==> src/rtl/count_game_pkg.sv <==
// Shared types and default timing constants for the count_game countdown controller.
package count_game_pkg;

  typedef enum logic [1:0] {
    IDLE  = 2'd0,
    RUN   = 2'd1,
    PAUSE = 2'd2,
    DONE  = 2'd3
  } state_e;

  localparam int TICK_DIV_DEF  = 1000;
  localparam int START_VAL_DEF = 7;
  localparam int BLINK_DIV_DEF = 250;

  // Counter width able to hold 0..n-1, never narrower than one bit.
  function automatic int cnt_w(input int n);
    return (n > 1) ? $clog2(n) : 1;
  endfunction

endpackage

==> src/rtl/btn_edge_sync.sv <==
// Two-flop synchronizer for a raw button followed by a registered rising-edge pulse.
module btn_edge_sync
  import count_game_pkg::*;
(
  input  logic clk,
  input  logic rst,
  input  logic btn_raw,
  output logic pulse
);

  logic s1_q, s2_q, s3_q;
  logic pulse_d, pulse_q;

  always_comb pulse_d = s2_q & ~s3_q;

  always_ff @(posedge clk or posedge rst) begin
    if (rst) begin
      s1_q    <= 1'b0;
      s2_q    <= 1'b0;
      s3_q    <= 1'b0;
      pulse_q <= 1'b0;
    end else begin
      s1_q    <= btn_raw;
      s2_q    <= s1_q;
      s3_q    <= s2_q;
      pulse_q <= pulse_d;
    end
  end

  assign pulse = pulse_q;

endmodule

==> src/rtl/dz_count_ctrl.sv <==
// Countdown sequencer feeding the dot-matrix driver: digit code num, blank/blink enable st.
module dz_count_ctrl
  import count_game_pkg::*;
#(
  parameter int TICK_DIV  = TICK_DIV_DEF,
  parameter int START_VAL = START_VAL_DEF,
  parameter int BLINK_DIV = BLINK_DIV_DEF
) (
  input  logic       clk,
  input  logic       rst,
  input  logic       start_btn,
  input  logic       pause_btn,
  output logic [2:0] num,
  output logic       st,
  output logic       done,
  output logic       running
);

  localparam int PW = cnt_w(TICK_DIV);
  localparam int BW = cnt_w(BLINK_DIV);
  localparam logic [PW-1:0] PRESC_MAX = PW'(TICK_DIV - 1);
  localparam logic [BW-1:0] BLINK_MAX = BW'(BLINK_DIV - 1);
  localparam logic [2:0]    START_NUM = 3'(START_VAL);

  logic start_p, pause_p;

  btn_edge_sync u_start_sync (
    .clk     (clk),
    .rst     (rst),
    .btn_raw (start_btn),
    .pulse   (start_p)
  );

  btn_edge_sync u_pause_sync (
    .clk     (clk),
    .rst     (rst),
    .btn_raw (pause_btn),
    .pulse   (pause_p)
  );

  state_e          state_q, state_d;
  logic [2:0]      num_q, num_d;
  logic            st_q, st_d;
  logic            done_q, done_d;
  logic            running_q, running_d;
  logic [PW-1:0]   presc_q, presc_d;
  logic [BW-1:0]   blink_q, blink_d;
  logic            tick;

  always_comb begin
    state_d   = state_q;
    num_d     = num_q;
    st_d      = st_q;
    done_d    = done_q;
    running_d = running_q;
    presc_d   = presc_q;
    blink_d   = blink_q;
    tick      = (state_q == RUN) && (presc_q == PRESC_MAX);

    // start wins over pause and over a coincident tick in every state
    if (start_p) begin
      state_d   = RUN;
      num_d     = START_NUM;
      st_d      = 1'b1;
      done_d    = 1'b0;
      running_d = 1'b1;
      presc_d   = '0;
      blink_d   = '0;
    end else begin
      case (state_q)
        IDLE: begin
        end
        RUN: begin
          presc_d = tick ? '0 : presc_q + PW'(1);
          if (tick && (num_q == 3'd1)) begin
            state_d   = DONE;
            num_d     = 3'd0;
            done_d    = 1'b1;
            running_d = 1'b0;
            st_d      = 1'b1;
            blink_d   = '0;
          end else begin
            if (tick) num_d = num_q - 3'd1;
            if (pause_p) begin
              state_d   = PAUSE;
              running_d = 1'b0;
            end
          end
        end
        PAUSE: begin
          if (pause_p) begin
            state_d   = RUN;
            running_d = 1'b1;
          end
        end
        DONE: begin
          if (blink_q == BLINK_MAX) begin
            blink_d = '0;
            st_d    = ~st_q;
          end else begin
            blink_d = blink_q + BW'(1);
          end
        end
      endcase
    end
  end

  always_ff @(posedge clk or posedge rst) begin
    if (rst) begin
      state_q   <= IDLE;
      num_q     <= 3'd0;
      st_q      <= 1'b0;
      done_q    <= 1'b0;
      running_q <= 1'b0;
      presc_q   <= '0;
      blink_q   <= '0;
    end else begin
      state_q   <= state_d;
      num_q     <= num_d;
      st_q      <= st_d;
      done_q    <= done_d;
      running_q <= running_d;
      presc_q   <= presc_d;
      blink_q   <= blink_d;
    end
  end

  assign num     = num_q;
  assign st      = st_q;
  assign done    = done_q;
  assign running = running_q;

endmodule

==> config.mk <==
export PLATFORM = ihp-sg13g2
export DESIGN_NAME = dz_count_ctrl
export DESIGN_NICKNAME = d
export VERILOG_FILES = /design/src/rtl/count_game_pkg.sv /design/src/rtl/btn_edge_sync.sv /design/src/rtl/dz_count_ctrl.sv
export SDC_FILE = /design/constraint.sdc
export NUM_CORES = 1
export LEC_CHECK = 0
export ABC_AREA = 1
export BUFFER_PORTS_ARGS = -buffer_cell sg13g2_buf_1
export CORE_MARGIN = 20
export CORE_UTILIZATION = 45
export DETAILED_ROUTE_END_ITERATION = 8
export HOLD_SLACK_MARGIN = 0.03
export PLACE_DENSITY = 0.64
export SETUP_SLACK_MARGIN = 0.5
export SLEW_MARGIN = 10
export SYNTH_ARGS = -nofsm -noshare
export SYNTH_HDL_FRONTEND = slang
export SYNTH_SLANG_ARGS = --single-unit
==> constraint.sdc <==
create_clock -name clk -period 2.3 [get_ports clk]
set_input_delay 0.115 -clock clk [delete_from_list [all_inputs] [get_ports clk]]
set_output_delay 0.115 -clock clk [all_outputs]
set_load 0.03 [all_outputs]
==> summary.md, run 1 <==
| Metric | Value |
|---|---|
| Routed wire length | `about 3.8 mm` |
| Worst setup slack for register-to-register paths | `just over 1 ns` |
| Sum of routed wire segments on Metal2 | `1.91 mm` |
| Overall Global Routing Usage | `0.0424` |
| Clock sink count | `34` |
| Post-CTS setup repair buffer count | `0` |
| Number of antenna violations at the first check in global routing | `0` |
| Crit path DAT | `1.39 ns` |
| Final RePlAce weighted congestion | `approximately 0.47` |
| Seq/Total Area, Yosys | `0.589` |
| Avg Synthesized Cell Area | `16.6 um^2` |
| Total count of hold-check failures in the final report | `0` |
| Starting density of the core | `0.475` |
| Number of buffers created by CTS | `9` |
| Fraction of final layout cells with drive strength greater than 1 | `0.134` |
| Antenna diode count | `0` |
| Worst-path cell with the longest stage delay | `sg13g2_dfrbpq_1` |
| # nets final | `around 200` |
| Most common flop cell mapped by yosys | `sg13g2_dfrbpq_1` |
| Flip-flop and latch count after synthesis | `34` |
| Metal4 routed wirelength | `roughly 34 um` |
| Time the worst path needs with I/O delays and setup | `1.29 ns` |
| Detail Route Metal3 WL | `1.81 mm` |
| Initial DRC Count | `48` |
| Crit. End Element | `flop` |
| DR WL/cell | `18.7 um` |
| CP delay by family, top | `simple AND/OR/NAND/NOR gates` |
| Detailed Place HPWL | `2.83 mm` |
| Cell depth of the worst flop-to-flop path | `10` |
| Area share of the leading cell type in the synthesized netlist | `0.589` |
| Crit path required time | `roughly 2.4 ns` |
| Share of the synthesized area in compound gates (AO/OA/AOI/OAI) | `0.0648` |
| Area leader, netlist | `sg13g2_dfrbpq_1` |
| Post-cts resize count | `0` |
| Count of pins on the block boundary | `10` |
| Total number of H-tree levels | `3` |
| Crit share post-route | `0.562` |
| Port buffer count | `9` |
| Worst Hold Class | `primary input to asynchronous set/reset pin` |
| Leftover overflow at the end of global routing | `0` |
| Most instantiated cells after synthesis | `34 x sg13g2_dfrbpq_1, 31 x sg13g2_nand2_1, 22 x sg13g2_inv_1, 14 x sg13g2_nor2_1, 13 x sg13g2_o21ai_1` |
| Remaining max-slew budget at the tightest pin | `0.891` |
| Power density relative to cell area | `453 nW/um^2` |
| Avg Vias per Cell | `5.67` |
| Largest net degree at the start of global routing | `9` |
| Measured slew at the worst slew-check pin | `0.273 ns` |
| Startpoint-to-endpoint class of the critical path | `flop to flop` |
| Vias after detailed routing | `about 1100` |
| Post-CTS Hold Fix Bufs | `2` |
| Clock tree buffer depth | `2` |
| R2r startpoint | `state_q[0]$_DFFE_PP0P_` |
| Max-slew violation total from the final report | `0` |
| Post-synthesis cell type count | `22` |
| Reg clk slew, reported paths | `0.04 ns` |
| Area share of and/or/nand/nor cells after synthesis | `0.259` |
| Sum of buffers and inverters on the critical path | `2` |
| Crit path max fanout | `6` |
| Total leakage power | `189 nW` |
| Wire length of the first global-routing pass | `approximately 6.6 mm` |
| Number of global-route vias before repair | `1201` |
| Pins over their fanout limit | `0` |
| Post-synthesis cell count | `170` |
| Clock latency on the worst-skew pair | `0.22 ns` |
| Std-Cell Core Area | `~6000 um^2` |
| P&R area growth vs syn | `10.3%` |
| Overall die area | `14200 um^2` |
| Final setup skew | `0.00448 ns` |
| Hold Slack | `0.196 ns` |
| Mux cell area share after synthesis | `0` |
| Setup total negative slack | `0 ns` |
| Startpoint types | `flop` |
| Cell-by-cell listing of the critical path | `inv_4 > nor2_2 > nor2b_2 > nand3_1 > nand2_1 > nand2_2 > nand2_2 > buf_1 > nand3_1 > nand2_1` |
| Setup repair after global routing missed its margin | `no` |
| Overall die width | `119 um` |
| Yosys warning total | `1` |
| Worst r2r dst | `st$_DFFE_PP0P_` |
| Clk Tree Root Cell | `sg13g2_buf_4` |
| Overall power consumption | `about 0.0014 W` |
| Final routed DRC violation total | `0` |
| Die height | `119 um` |
| Main combinational cell family by area after synthesis | `simple AND/OR/NAND/NOR gates` |
| XOR/XNOR share of the synthesized area | `0.0308` |
| Number of well taps | `0` |
| Worst ir drop on vdd | `5830 uV` |
| Drt first pass iters | `4` |
| Number of setup violations in the final report | `0` |
| Reported max-cap violation count | `0` |
| Syn Std Cell Area | `2830 um^2` |
| Cell with the most instances after synthesis | `sg13g2_dfrbpq_1` |
| Largest stage delay, worst path | `around 0.23 ns` |
| Outcome | `finished clean` |
| Top sig layer | `Metal4` |
| Achievable Freq | `0.774 GHz` |
| TritonCTS clock tree | `done` |
| Post-synthesis net count | `174` |
| Count of nets left with antenna violations after detail routing | `0` |
| Cell Rows | `20` |
| Dominant cells by area after synthesis | `sg13g2_dfrbpq_1 59%, sg13g2_nand2_1 8.0%, sg13g2_inv_1 4.2%, sg13g2_o21ai_1 4.2%, sg13g2_nand3_1 3.9%` |
==> layer usage <==
layer | GRT usage | up-vias
Metal1 | - | 624
Metal2 | 0.103 | 505
Metal3 | 0.0709 | 10
Metal4 | 0 | 0
Metal5 | 0 | -
==> report_power, final <==
part / total [W] / internal [W] / switching [W]
sequential: 0.000915 / 0.000882 / 0.0000326
clock: 0.000294 / 0.000151 / 0.000143
combinational: 0.000202 / 0.0000716 / 0.000131
total: 0.00141 / 0.00110 / 0.000307
==> worst reg2reg max path: stages (launching register included) <==
cell             delay, ns
sg13g2_dfrbpq_1       0.23
sg13g2_inv_4          0.04
sg13g2_nor2_2         0.10
sg13g2_nor2b_2        0.14
sg13g2_nand3_1        0.14
sg13g2_nand2_1        0.10
sg13g2_nand2_2        0.07
sg13g2_nand2_2        0.06
sg13g2_buf_1          0.15
sg13g2_nand3_1        0.10
sg13g2_nand2_1        0.05
==> state kept, by name, indices dropped and copies added (netlist names) <==
name,cells
blink_q,8
done,1
num,3
presc_q,10
running,1
st,1
state_q,2
u_pause_sync.pulse,1
u_pause_sync.s1_q,1
u_pause_sync.s2_q,1
u_pause_sync.s3_q,1
u_start_sync.pulse,1
u_start_sync.s1_q,1
u_start_sync.s2_q,1
u_start_sync.s3_q,1
==> cell type report <==
class,instances,area [um^2]
fill,343,2830
sequential,34,1670
multi-input combinational,110,1000
clock inverter,6,32.7
inverter,25,145
timing repair buffer,17,142
clock buffer,9,131
==> worst max path at each step <==
stage	startpoint	end	cells past startpoint
final	state_q[0]$_DFFE_PP0P_	st$_DFFE_PP0P_	10
after global routing	state_q[0]$_DFFE_PP0P_	st$_DFFE_PP0P_	10
after CTS	state_q[0]$_DFFE_PP0P_	st$_DFFE_PP0P_	10
after detailed placement	state_q[0]$_DFFE_PP0P_	st$_DFFE_PP0P_	10
after global placement	state_q[0]$_DFFE_PP0P_	st$_DFFE_PP0P_	10
after floorplan	state_q[0]$_DFFE_PP0P_	st$_DFFE_PP0P_	10
==> cells by family (layout without fill, tap and decap cells) <==
group / after synthesis / after routing
AOI/OAI and AO/OA: 19 / 19
xor gates and xnor gates: 6 / 6
DFF: 34 / 34
buffers and inverters: 26 / 57
and+or+nand+nor: 85 / 85
==> per-stage QoR <==
| stage | std cells | utilization | setup slack (ns) | instance area [um^2] |
|---|---|---|---|---|
| after floorplan | 170 | - | 1.29 | 2830 |
| after global placement | 184 | 0.491 | 1.10 | 2920 |
| after detailed placement | 184 | 0.491 | 1.04 | 2920 |
| after CTS | 201 | 0.524 | 1.01 | 3120 |
| after global routing | 201 | 0.524 | 0.892 | 3120 |
| final | 201 | 0.524 | 1.01 | 3120 |
==> placed cells by master, fill, tap and decap left out <==
cell,instances
sg13g2_nand3_1,12
sg13g2_nand2b_1,1
sg13g2_nand2_1,31
sg13g2_dfrbpq_1,34
sg13g2_nor2b_2,2
sg13g2_o21ai_1,13
sg13g2_nand2_2,8
sg13g2_nor4_1,1
sg13g2_xor2_1,1
sg13g2_nor2_2,2
sg13g2_nor3_1,8
sg13g2_buf_4,9
sg13g2_inv_4,1
sg13g2_a21oi_1,4
sg13g2_nor2_1,14
sg13g2_a221oi_1,1
sg13g2_buf_1,15
sg13g2_inv_2,2
sg13g2_nor3_2,2
sg13g2_inv_1,28
sg13g2_dlygate4sd3_1,2
sg13g2_a21oi_2,1
sg13g2_xnor2_1,5
sg13g2_nor2b_1,4
No activity file was read; power rests on OpenSTA's default activity.
==> run 2: changes to the inputs <==
clock period = 1.3 ns   (was 2.3 ns; I/O delays follow)
==> run 2 against run 1 <==
First-iteration DRC count grew to 2.5 times the previous value. Maximum frequency up 11%. Worst setup slack worse by 0.87 ns. Register-to-register slack worse by 0.87 ns. Sequential cell count did not move. Total power up 97%. Wire length up 41%. Die area stayed put. Clock-buffer cell count stayed put. Final area up 17%. Non-clock buffer count increased by 55.
==> summary.md, run 2 (synthesis results as in run 1) <==
| Metric | Value |
|---|---|
| Outcome | `finished clean` |
| CP delay by family, top | `simple AND/OR/NAND/NOR gates` |
| Count of pins on the block boundary | `10 (unchanged)` |
| Antenna diode count | `0 (unchanged)` |
| Leading cell type in the layout, fill and taps excluded | `sg13g2_buf_1` |
| Pins over their fanout limit | `0 (unchanged)` |
| Final routed DRC violation total | `0 (unchanged)` |
| Worst setup slack for register-to-register paths | `0.14 ns (-0.87 ns)` |
| Largest stage delay, worst path | `0.20 ns (-0.03 ns)` |
| Worst ir drop on vdd | `7120 uV (+22%)` |
| Overall die area | `14200 um^2 (unchanged)` |
| Total leakage power | `165 nW (-13%)` |
| Number of setup violations in the final report | `0 (unchanged)` |
| Sequential fraction of design power | `0.585 (-0.063)` |
| Clk Tree Root Cell | `sg13g2_buf_4` |
| Leftover overflow at the end of global routing | `0 (unchanged)` |
| Most used cells in the layout excluding fill and tap cells | `58 x sg13g2_buf_1, 28 x sg13g2_dfrbpq_1, 25 x sg13g2_nand2_1, 24 x sg13g2_inv_1, 14 x sg13g2_nand2_2` |
| Crit share post-route | `0.892 (+0.330)` |
| Avg Vias per Cell | `5.48 (-3.3%)` |
| Overall Global Routing Usage | `0.0546 (+0.0122)` |
| Initial DRC Count | `120 (+150%)` |
| Measured slew at the worst slew-check pin | `0.238 ns (-0.0351 ns)` |
| Portion of total power attributed to the clock network | `0.185 (-0.024)` |
| Setup total negative slack | `0 ns (unchanged)` |
| Clock tree buffer depth | `2 (unchanged)` |
| Std-Cell Core Area | `5950 um^2 (unchanged)` |
| Crit path required time | `1.41 ns (-0.99 ns)` |
| Remaining max-slew budget at the tightest pin | `0.905 (+0.0140)` |
| Finished Cell Area | `3650 um^2 (+17%)` |
| Largest net degree at the start of global routing | `9 (unchanged)` |
| Cell-by-cell listing of the critical path | `nand3_1 > buf_1 > inv_2 > nand2_2 > nor3_2 > nand2_2 > buf_1 > nor2b_2 > xnor2_1 > nor2_1` |
| Time the worst path needs with I/O delays and setup | `1.16 ns (-0.133 ns)` |
| Number of global-route vias before repair | `1393 (+16%)` |
| Power density relative to cell area | `762 nW/um^2 (+68%)` |
| Number of buffers created by CTS | `9 (unchanged)` |
| Total number of H-tree levels | `3 (unchanged)` |
| Number of well taps | `0 (unchanged)` |
| Clock sink count | `34 (unchanged)` |
| Final setup skew | `0.00290 ns (-0.00158 ns)` |
| R2r startpoint | `presc_q[0]$_DFFE_PP0P_` |
| Final RePlAce weighted congestion | `0.466 (-1.7%)` |
| Net Sw Power | `0.000653 W (+110%)` |
| Gr busiest metal | `Metal2` |
| Achievable Freq | `0.862 GHz (+11%)` |
| Fraction of final layout cells with drive strength greater than 1 | `0.258 (+0.123)` |
| Max-slew violation total from the final report | `0 (unchanged)` |
| Setup repair after global routing missed its margin | `yes` |
| Wire length of the first global-routing pass | `8.32 mm (+26%)` |
| Cell depth of the worst flop-to-flop path | `10 (unchanged)` |
| Crit. End Element | `flop` |
| Cell internal pwr | `0.00213 W (+93%)` |
| Worst-path cell with the longest stage delay | `sg13g2_dfrbpq_2` |
| Global routing Metal4 resource utilization | `0 (unchanged)` |
| Worst r2r dst | `presc_q[7]$_DFFE_PP0P_` |
| CP Capture Point | `presc_q[7]$_DFFE_PP0P_` |
| Switching share of power | `0.235 (+0.0174)` |
| Drt first pass iters | `4 (unchanged)` |
| Reported max-cap violation count | `0 (unchanged)` |
| Port buffer count | `9 (unchanged)` |
| DR WL/cell | `20.7 um (+11%)` |
| Metal2 track demand over resource in global routing | `0.146 (+0.0432)` |
| Startpoint-to-endpoint class of the critical path | `flop to flop` |
| Crit path DAT | `1.27 ns (-0.12 ns)` |
| Max FFs per register | `10 (unchanged)` |
| Crit path max fanout | `3 (-3)` |
| Fraction of the core area covered by cells at the end of the flow | `0.614 (+0.0899)` |
| Worst Hold Class | `primary input to asynchronous set/reset pin` |
| Number of antenna violations at the first check in global routing | `0 (unchanged)` |
| Count of nets left with antenna violations after detail routing | `0 (unchanged)` |
| Area after DPL | `2960 um^2 (+1.3%)` |
| Clock latency on the worst-skew pair | `0.22 ns (about the same)` |
| Vias after detailed routing | `1403 (+23%)` |
| Sum of buffers and inverters on the critical path | `3 (+1)` |
| Routed wire length | `5.30 mm (+41%)` |
| Startpoint types | `flop` |
| Critical path depth in cells | `10 (unchanged)` |
| Overall die width | `119 um (unchanged)` |
| Reg clk slew, reported paths | `0.04 ns (about the same)` |
| Detailed Place HPWL | `2.97 mm (+5.1%)` |
| TritonCTS clock tree | `done` |
| Crit. Startpoint | `presc_q[0]$_DFFE_PP0P_` |
| Largest Register | `presc_q` |
| # nets final | `256 (+27%)` |
| Combinational fraction of design power | `0.229 (+0.086)` |
| Starting density of the core | `0.475 (unchanged)` |
| Cell Rows | `20 (unchanged)` |
| P&R area growth vs syn | `29.2%` |
| Die height | `119 um (unchanged)` |
| Total count of hold-check failures in the final report | `0 (unchanged)` |
| Metal3 usage in global routing | `0.0810 (+0.0102)` |
[run 2: what timing repair did]
| action | CTS | global route |
|---|---|---|
| pin swaps | 19 | 12 |
| hold buffers | 2 | 0 |
| endpoints found under the hold margin | 2 | 0 |
| resized for setup | 20 | 12 |
| setup buffers | 44 | 9 |
| endpoints found under the setup margin | 25 | 26 |
[run 2: final cells by class]
| class | instances | area, um^2 |
|---|---|---|
| Multi-Input combinational cell | 110 | 1080 |
| Clock buffer | 9 | 131 |
| Clock inverter | 6 | 32.7 |
| Sequential cell | 34 | 1680 |
| Fill cell | 304 | 2300 |
| Inverter | 25 | 156 |
| Timing Repair Buffer | 72 | 577 |
[run 2: worst min-delay path by stage]
stage / endpoint / slack (ns) / start
final: blink_q[4]$_DFFE_PP0P_ / 0.1 / rst
after global routing: u_pause_sync.s2_q$_DFF_PP0_ / 0.08 / rst
after CTS: blink_q[4]$_DFFE_PP0P_ / 0.09 / rst
after detailed placement: u_start_sync.s1_q$_DFF_PP0_ / 0.15 / start_btn
after global placement: u_start_sync.s1_q$_DFF_PP0_ / 0.15 / start_btn
after floorplan: u_pause_sync.s1_q$_DFF_PP0_ / 0.1 / pause_btn
[run 2: stage by stage]
stage	hold slack [ns]	cells	worst slack, ns	power (W)
finish	0.0987	256	0.140	0.00278
global route	0.0843	256	0.0751	0.00292
CTS	0.0942	247	0.227	0.00273
detailed placement	0.151	186	0.161	0.00200
global placement	0.153	186	0.169	0.00199
floorplan	0.0972	170	0.307	0.00190
[run 2: metal layers]
| metal | routed length (um) | vias to the layer above |
|---|---|---|
| Metal5 | 0 | - |
| Metal4 | 354 | 0 |
| Metal3 | 2150 | 51 |
| Metal2 | 2790 | 619 |
| Metal1 | - | 733 |
[run 2: power by group through the flow]
stage                     combinational, W  sequential (W)  clock [W]
after floorplan                   0.000247         0.00166          0
after global placement            0.000355         0.00164          0
after detailed placement          0.000361         0.00164          0
after CTS                         0.000571         0.00163   0.000531
after global routing              0.000701         0.00164   0.000583
final                             0.000638         0.00163   0.000515
==> run 3: changes to the inputs <==
REMOVE_ABC_BUFFERS = 1   (was not set)
==> run 3 against run 2 <==
Combinational power is 15% lower. Worst setup slack better by 0.079 ns. Critical endpoint is now blink_q[7]$_DFFE_PP0P_. Largest cell class unchanged. Wire length is 13% lower.
==> summary.md, run 3 (synthesis results as in run 1) <==
| Metric | Value |
|---|---|
| Leftover overflow at the end of global routing | `0 (unchanged)` |
| Total count of hold-check failures in the final report | `0 (unchanged)` |
| Overall die area | `14200 um^2 (unchanged)` |
| Clock tree buffer depth | `2 (unchanged)` |
| Finished Cell Area | `3540 um^2 (-3.2%)` |
| Detailed Place HPWL | `2.92 mm (-1.6%)` |
| Final routed DRC violation total | `0 (unchanged)` |
| # nets final | `241 (-5.9%)` |
| Area after DPL | `2940 um^2 (-0.80%)` |
| Clock sink count | `34 (unchanged)` |
| Count of pins on the block boundary | `10 (unchanged)` |
| TritonCTS clock tree | `done` |
| Number of global-route vias before repair | `1295 (-7.0%)` |
| Crit. End Element | `flop` |
| Initial DRC Count | `59 (-51%)` |
| Avg Vias per Cell | `5.41 (-1.3%)` |
| Worst ir drop on vdd | `6530 uV (-8.3%)` |
| Starting density of the core | `0.475 (unchanged)` |
| Setup repair after global routing missed its margin | `yes` |
| Crit share post-route | `0.832 (-0.0606)` |
| Worst Hold Class | `primary input to asynchronous set/reset pin` |
| DR WL/cell | `19.2 um (-7.3%)` |
| Std-Cell Core Area | `5950 um^2 (unchanged)` |
| Crit path max fanout | `7 (+4)` |
| Worst-path cell with the longest stage delay | `sg13g2_dfrbpq_2` |
| Number of buffers created by CTS | `9 (unchanged)` |
| Largest Register | `presc_q` |
| Count of nets left with antenna violations after detail routing | `0 (unchanged)` |
| Overall Global Routing Usage | `0.0475 (-0.00715)` |
| Antenna diode count | `0 (unchanged)` |
| Leading cell type in the layout, fill and taps excluded | `sg13g2_buf_1` |
| Worst setup slack for register-to-register paths | `0.22 ns (+0.08 ns)` |
| Total leakage power | `167 nW (+1.4%)` |
| Fraction of the core area covered by cells at the end of the flow | `0.594 (-0.0195)` |
| Number of setup violations in the final report | `0 (unchanged)` |
| Pins over their fanout limit | `0 (unchanged)` |
| Fraction of final layout cells with drive strength greater than 1 | `0.253 (-0.00470)` |
| Drt first pass iters | `4 (unchanged)` |
| Largest stage delay, worst path | `0.21 ns (about the same)` |
| Achievable Freq | `0.925 GHz (+7.3%)` |
| Remaining max-slew budget at the tightest pin | `0.904 (about the same)` |
| Most used cells in the layout excluding fill and tap cells | `50 x sg13g2_buf_1, 27 x sg13g2_dfrbpq_1, 26 x sg13g2_inv_1, 22 x sg13g2_nand2_1, 17 x sg13g2_nand2_2` |
| Worst r2r dst | `blink_q[7]$_DFFE_PP0P_` |
| Time the worst path needs with I/O delays and setup | `1.08 ns (-0.0788 ns)` |
| Routed wire length | `4.62 mm (-13%)` |
| Number of antenna violations at the first check in global routing | `0 (unchanged)` |
| R2r startpoint | `state_q[0]$_DFFE_PP0P_` |
| Cell-by-cell listing of the critical path | `inv_4 > nor2_2 > buf_1 > buf_1 > buf_2 > nand2_2 > nand2_2 > nand2_2 > buf_8 > o21ai_1` |
| Clock latency on the worst-skew pair | `0.22 ns (about the same)` |
| Worst path most repeated cell | `sg13g2_nand2_2` |
| Cell Rows | `20 (unchanged)` |
| Reported max-cap violation count | `0 (unchanged)` |
| Startpoint-to-endpoint class of the critical path | `flop to flop` |
| Port buffer count | `9 (unchanged)` |
| Measured slew at the worst slew-check pin | `0.239 ns (+0.00190 ns)` |
| Vias after detailed routing | `1303 (-7.1%)` |
| Outcome | `finished clean` |
| Crit path DAT | `1.17 ns (-0.10 ns)` |
| Number of well taps | `0 (unchanged)` |
| Largest net degree at the start of global routing | `9 (unchanged)` |
| Cell depth of the worst flop-to-flop path | `10 (unchanged)` |
| Crit path required time | `1.39 ns (-0.02 ns)` |
| Max-slew violation total from the final report | `0 (unchanged)` |
| Max FFs per register | `10 (unchanged)` |
| Total number of H-tree levels | `3 (unchanged)` |
| Die height | `119 um (unchanged)` |
| Final setup skew | `0.00702 ns (+0.00412 ns)` |
| Setup total negative slack | `0 ns (unchanged)` |
| Reg clk slew, reported paths | `0.04 ns (about the same)` |
| P&R area growth vs syn | `25.1%` |
| Power density relative to cell area | `763 nW/um^2 (+0.22%)` |
| Startpoint types | `flop` |
| Final RePlAce weighted congestion | `0.474 (+1.8%)` |
| Clk Tree Root Cell | `sg13g2_buf_4` |
| Overall die width | `119 um (unchanged)` |
| Wire length of the first global-routing pass | `7.37 mm (-11%)` |
-- run 3: worst max path at each step --
stage	cells past startpoint	startpoint	slack (ns)	to
3_3_place_gp	9	state_q[0]$_DFFE_PP0P_	0.14	blink_q[3]$_DFFE_PP0P_
3_5_place_dp	9	state_q[0]$_DFFE_PP0P_	0.07	blink_q[2]$_DFFE_PP0P_
5_1_grt	9	presc_q[7]$_DFFE_PP0P_	0.17	running$_DFFE_PP0P_
2_1_floorplan	10	state_q[0]$_DFFE_PP0P_	0.29	st$_DFFE_PP0P_
4_1_cts	10	state_q[0]$_DFFE_PP0P_	0.25	presc_q[9]$_DFFE_PP0P_
6_report	10	state_q[0]$_DFFE_PP0P_	0.22	blink_q[7]$_DFFE_PP0P_
-- run 3: metal layers --
metal	global-route usage	vias up	wire length [um]
Metal2	0.127	566	2610
Metal3	0.0706	31	1900
Metal1	-	706	-
Metal4	0	0	116
Metal5	0	-	0
-- run 3: through the flow --
| stage | hold slack (ns) | power (W) | setup WS (ns) | std cells |
|---|---|---|---|---|
| final | 0.119 | 0.00270 | 0.219 | 241 |
| after global routing | 0.113 | 0.00281 | 0.171 | 241 |
| after CTS | 0.112 | 0.00262 | 0.254 | 224 |
| after detailed placement | 0.149 | 0.00199 | 0.0726 | 186 |
| after global placement | 0.153 | 0.00198 | 0.139 | 186 |
| after floorplan | 0.0972 | 0.00190 | 0.288 | 169 |
-- run 3: area by class of cell --
class / instances / area, um^2
multi-input cells: 110 / 1090
flip-flops and latches: 34 / 1680
clock inverters: 6 / 32.7
fillers: 322 / 2410
clock buffers: 9 / 131
inverters: 25 / 152
repair buffers: 57 / 455
-- run 3: report_power, final --
group          switching [W]  internal [W]  total (W)
clock network       0.000257      0.000267   0.000524
registers          0.0000610       0.00157    0.00163
logic               0.000307      0.000236   0.000543
-- run 3: repair_timing --
| action | CTS | global route |
|---|---|---|
| endpoints found under the setup margin | 25 | 26 |
| hold buffers | 2 | 0 |
| pin swaps | 15 | 17 |
| resized for setup | 17 | 20 |
| hold endpoints to repair | 2 | 0 |
| setup buffers | 21 | 17 |
-- run 3: worst max-delay path: cells and delay by family, from the launching register on --
family | cells | cell delay (ns)
buffers and inverters | 5 | 0.39
and+or+nand+nor | 4 | 0.28
AOI/OAI and AO/OA | 1 | 0.08
DFF | 1 | 0.21
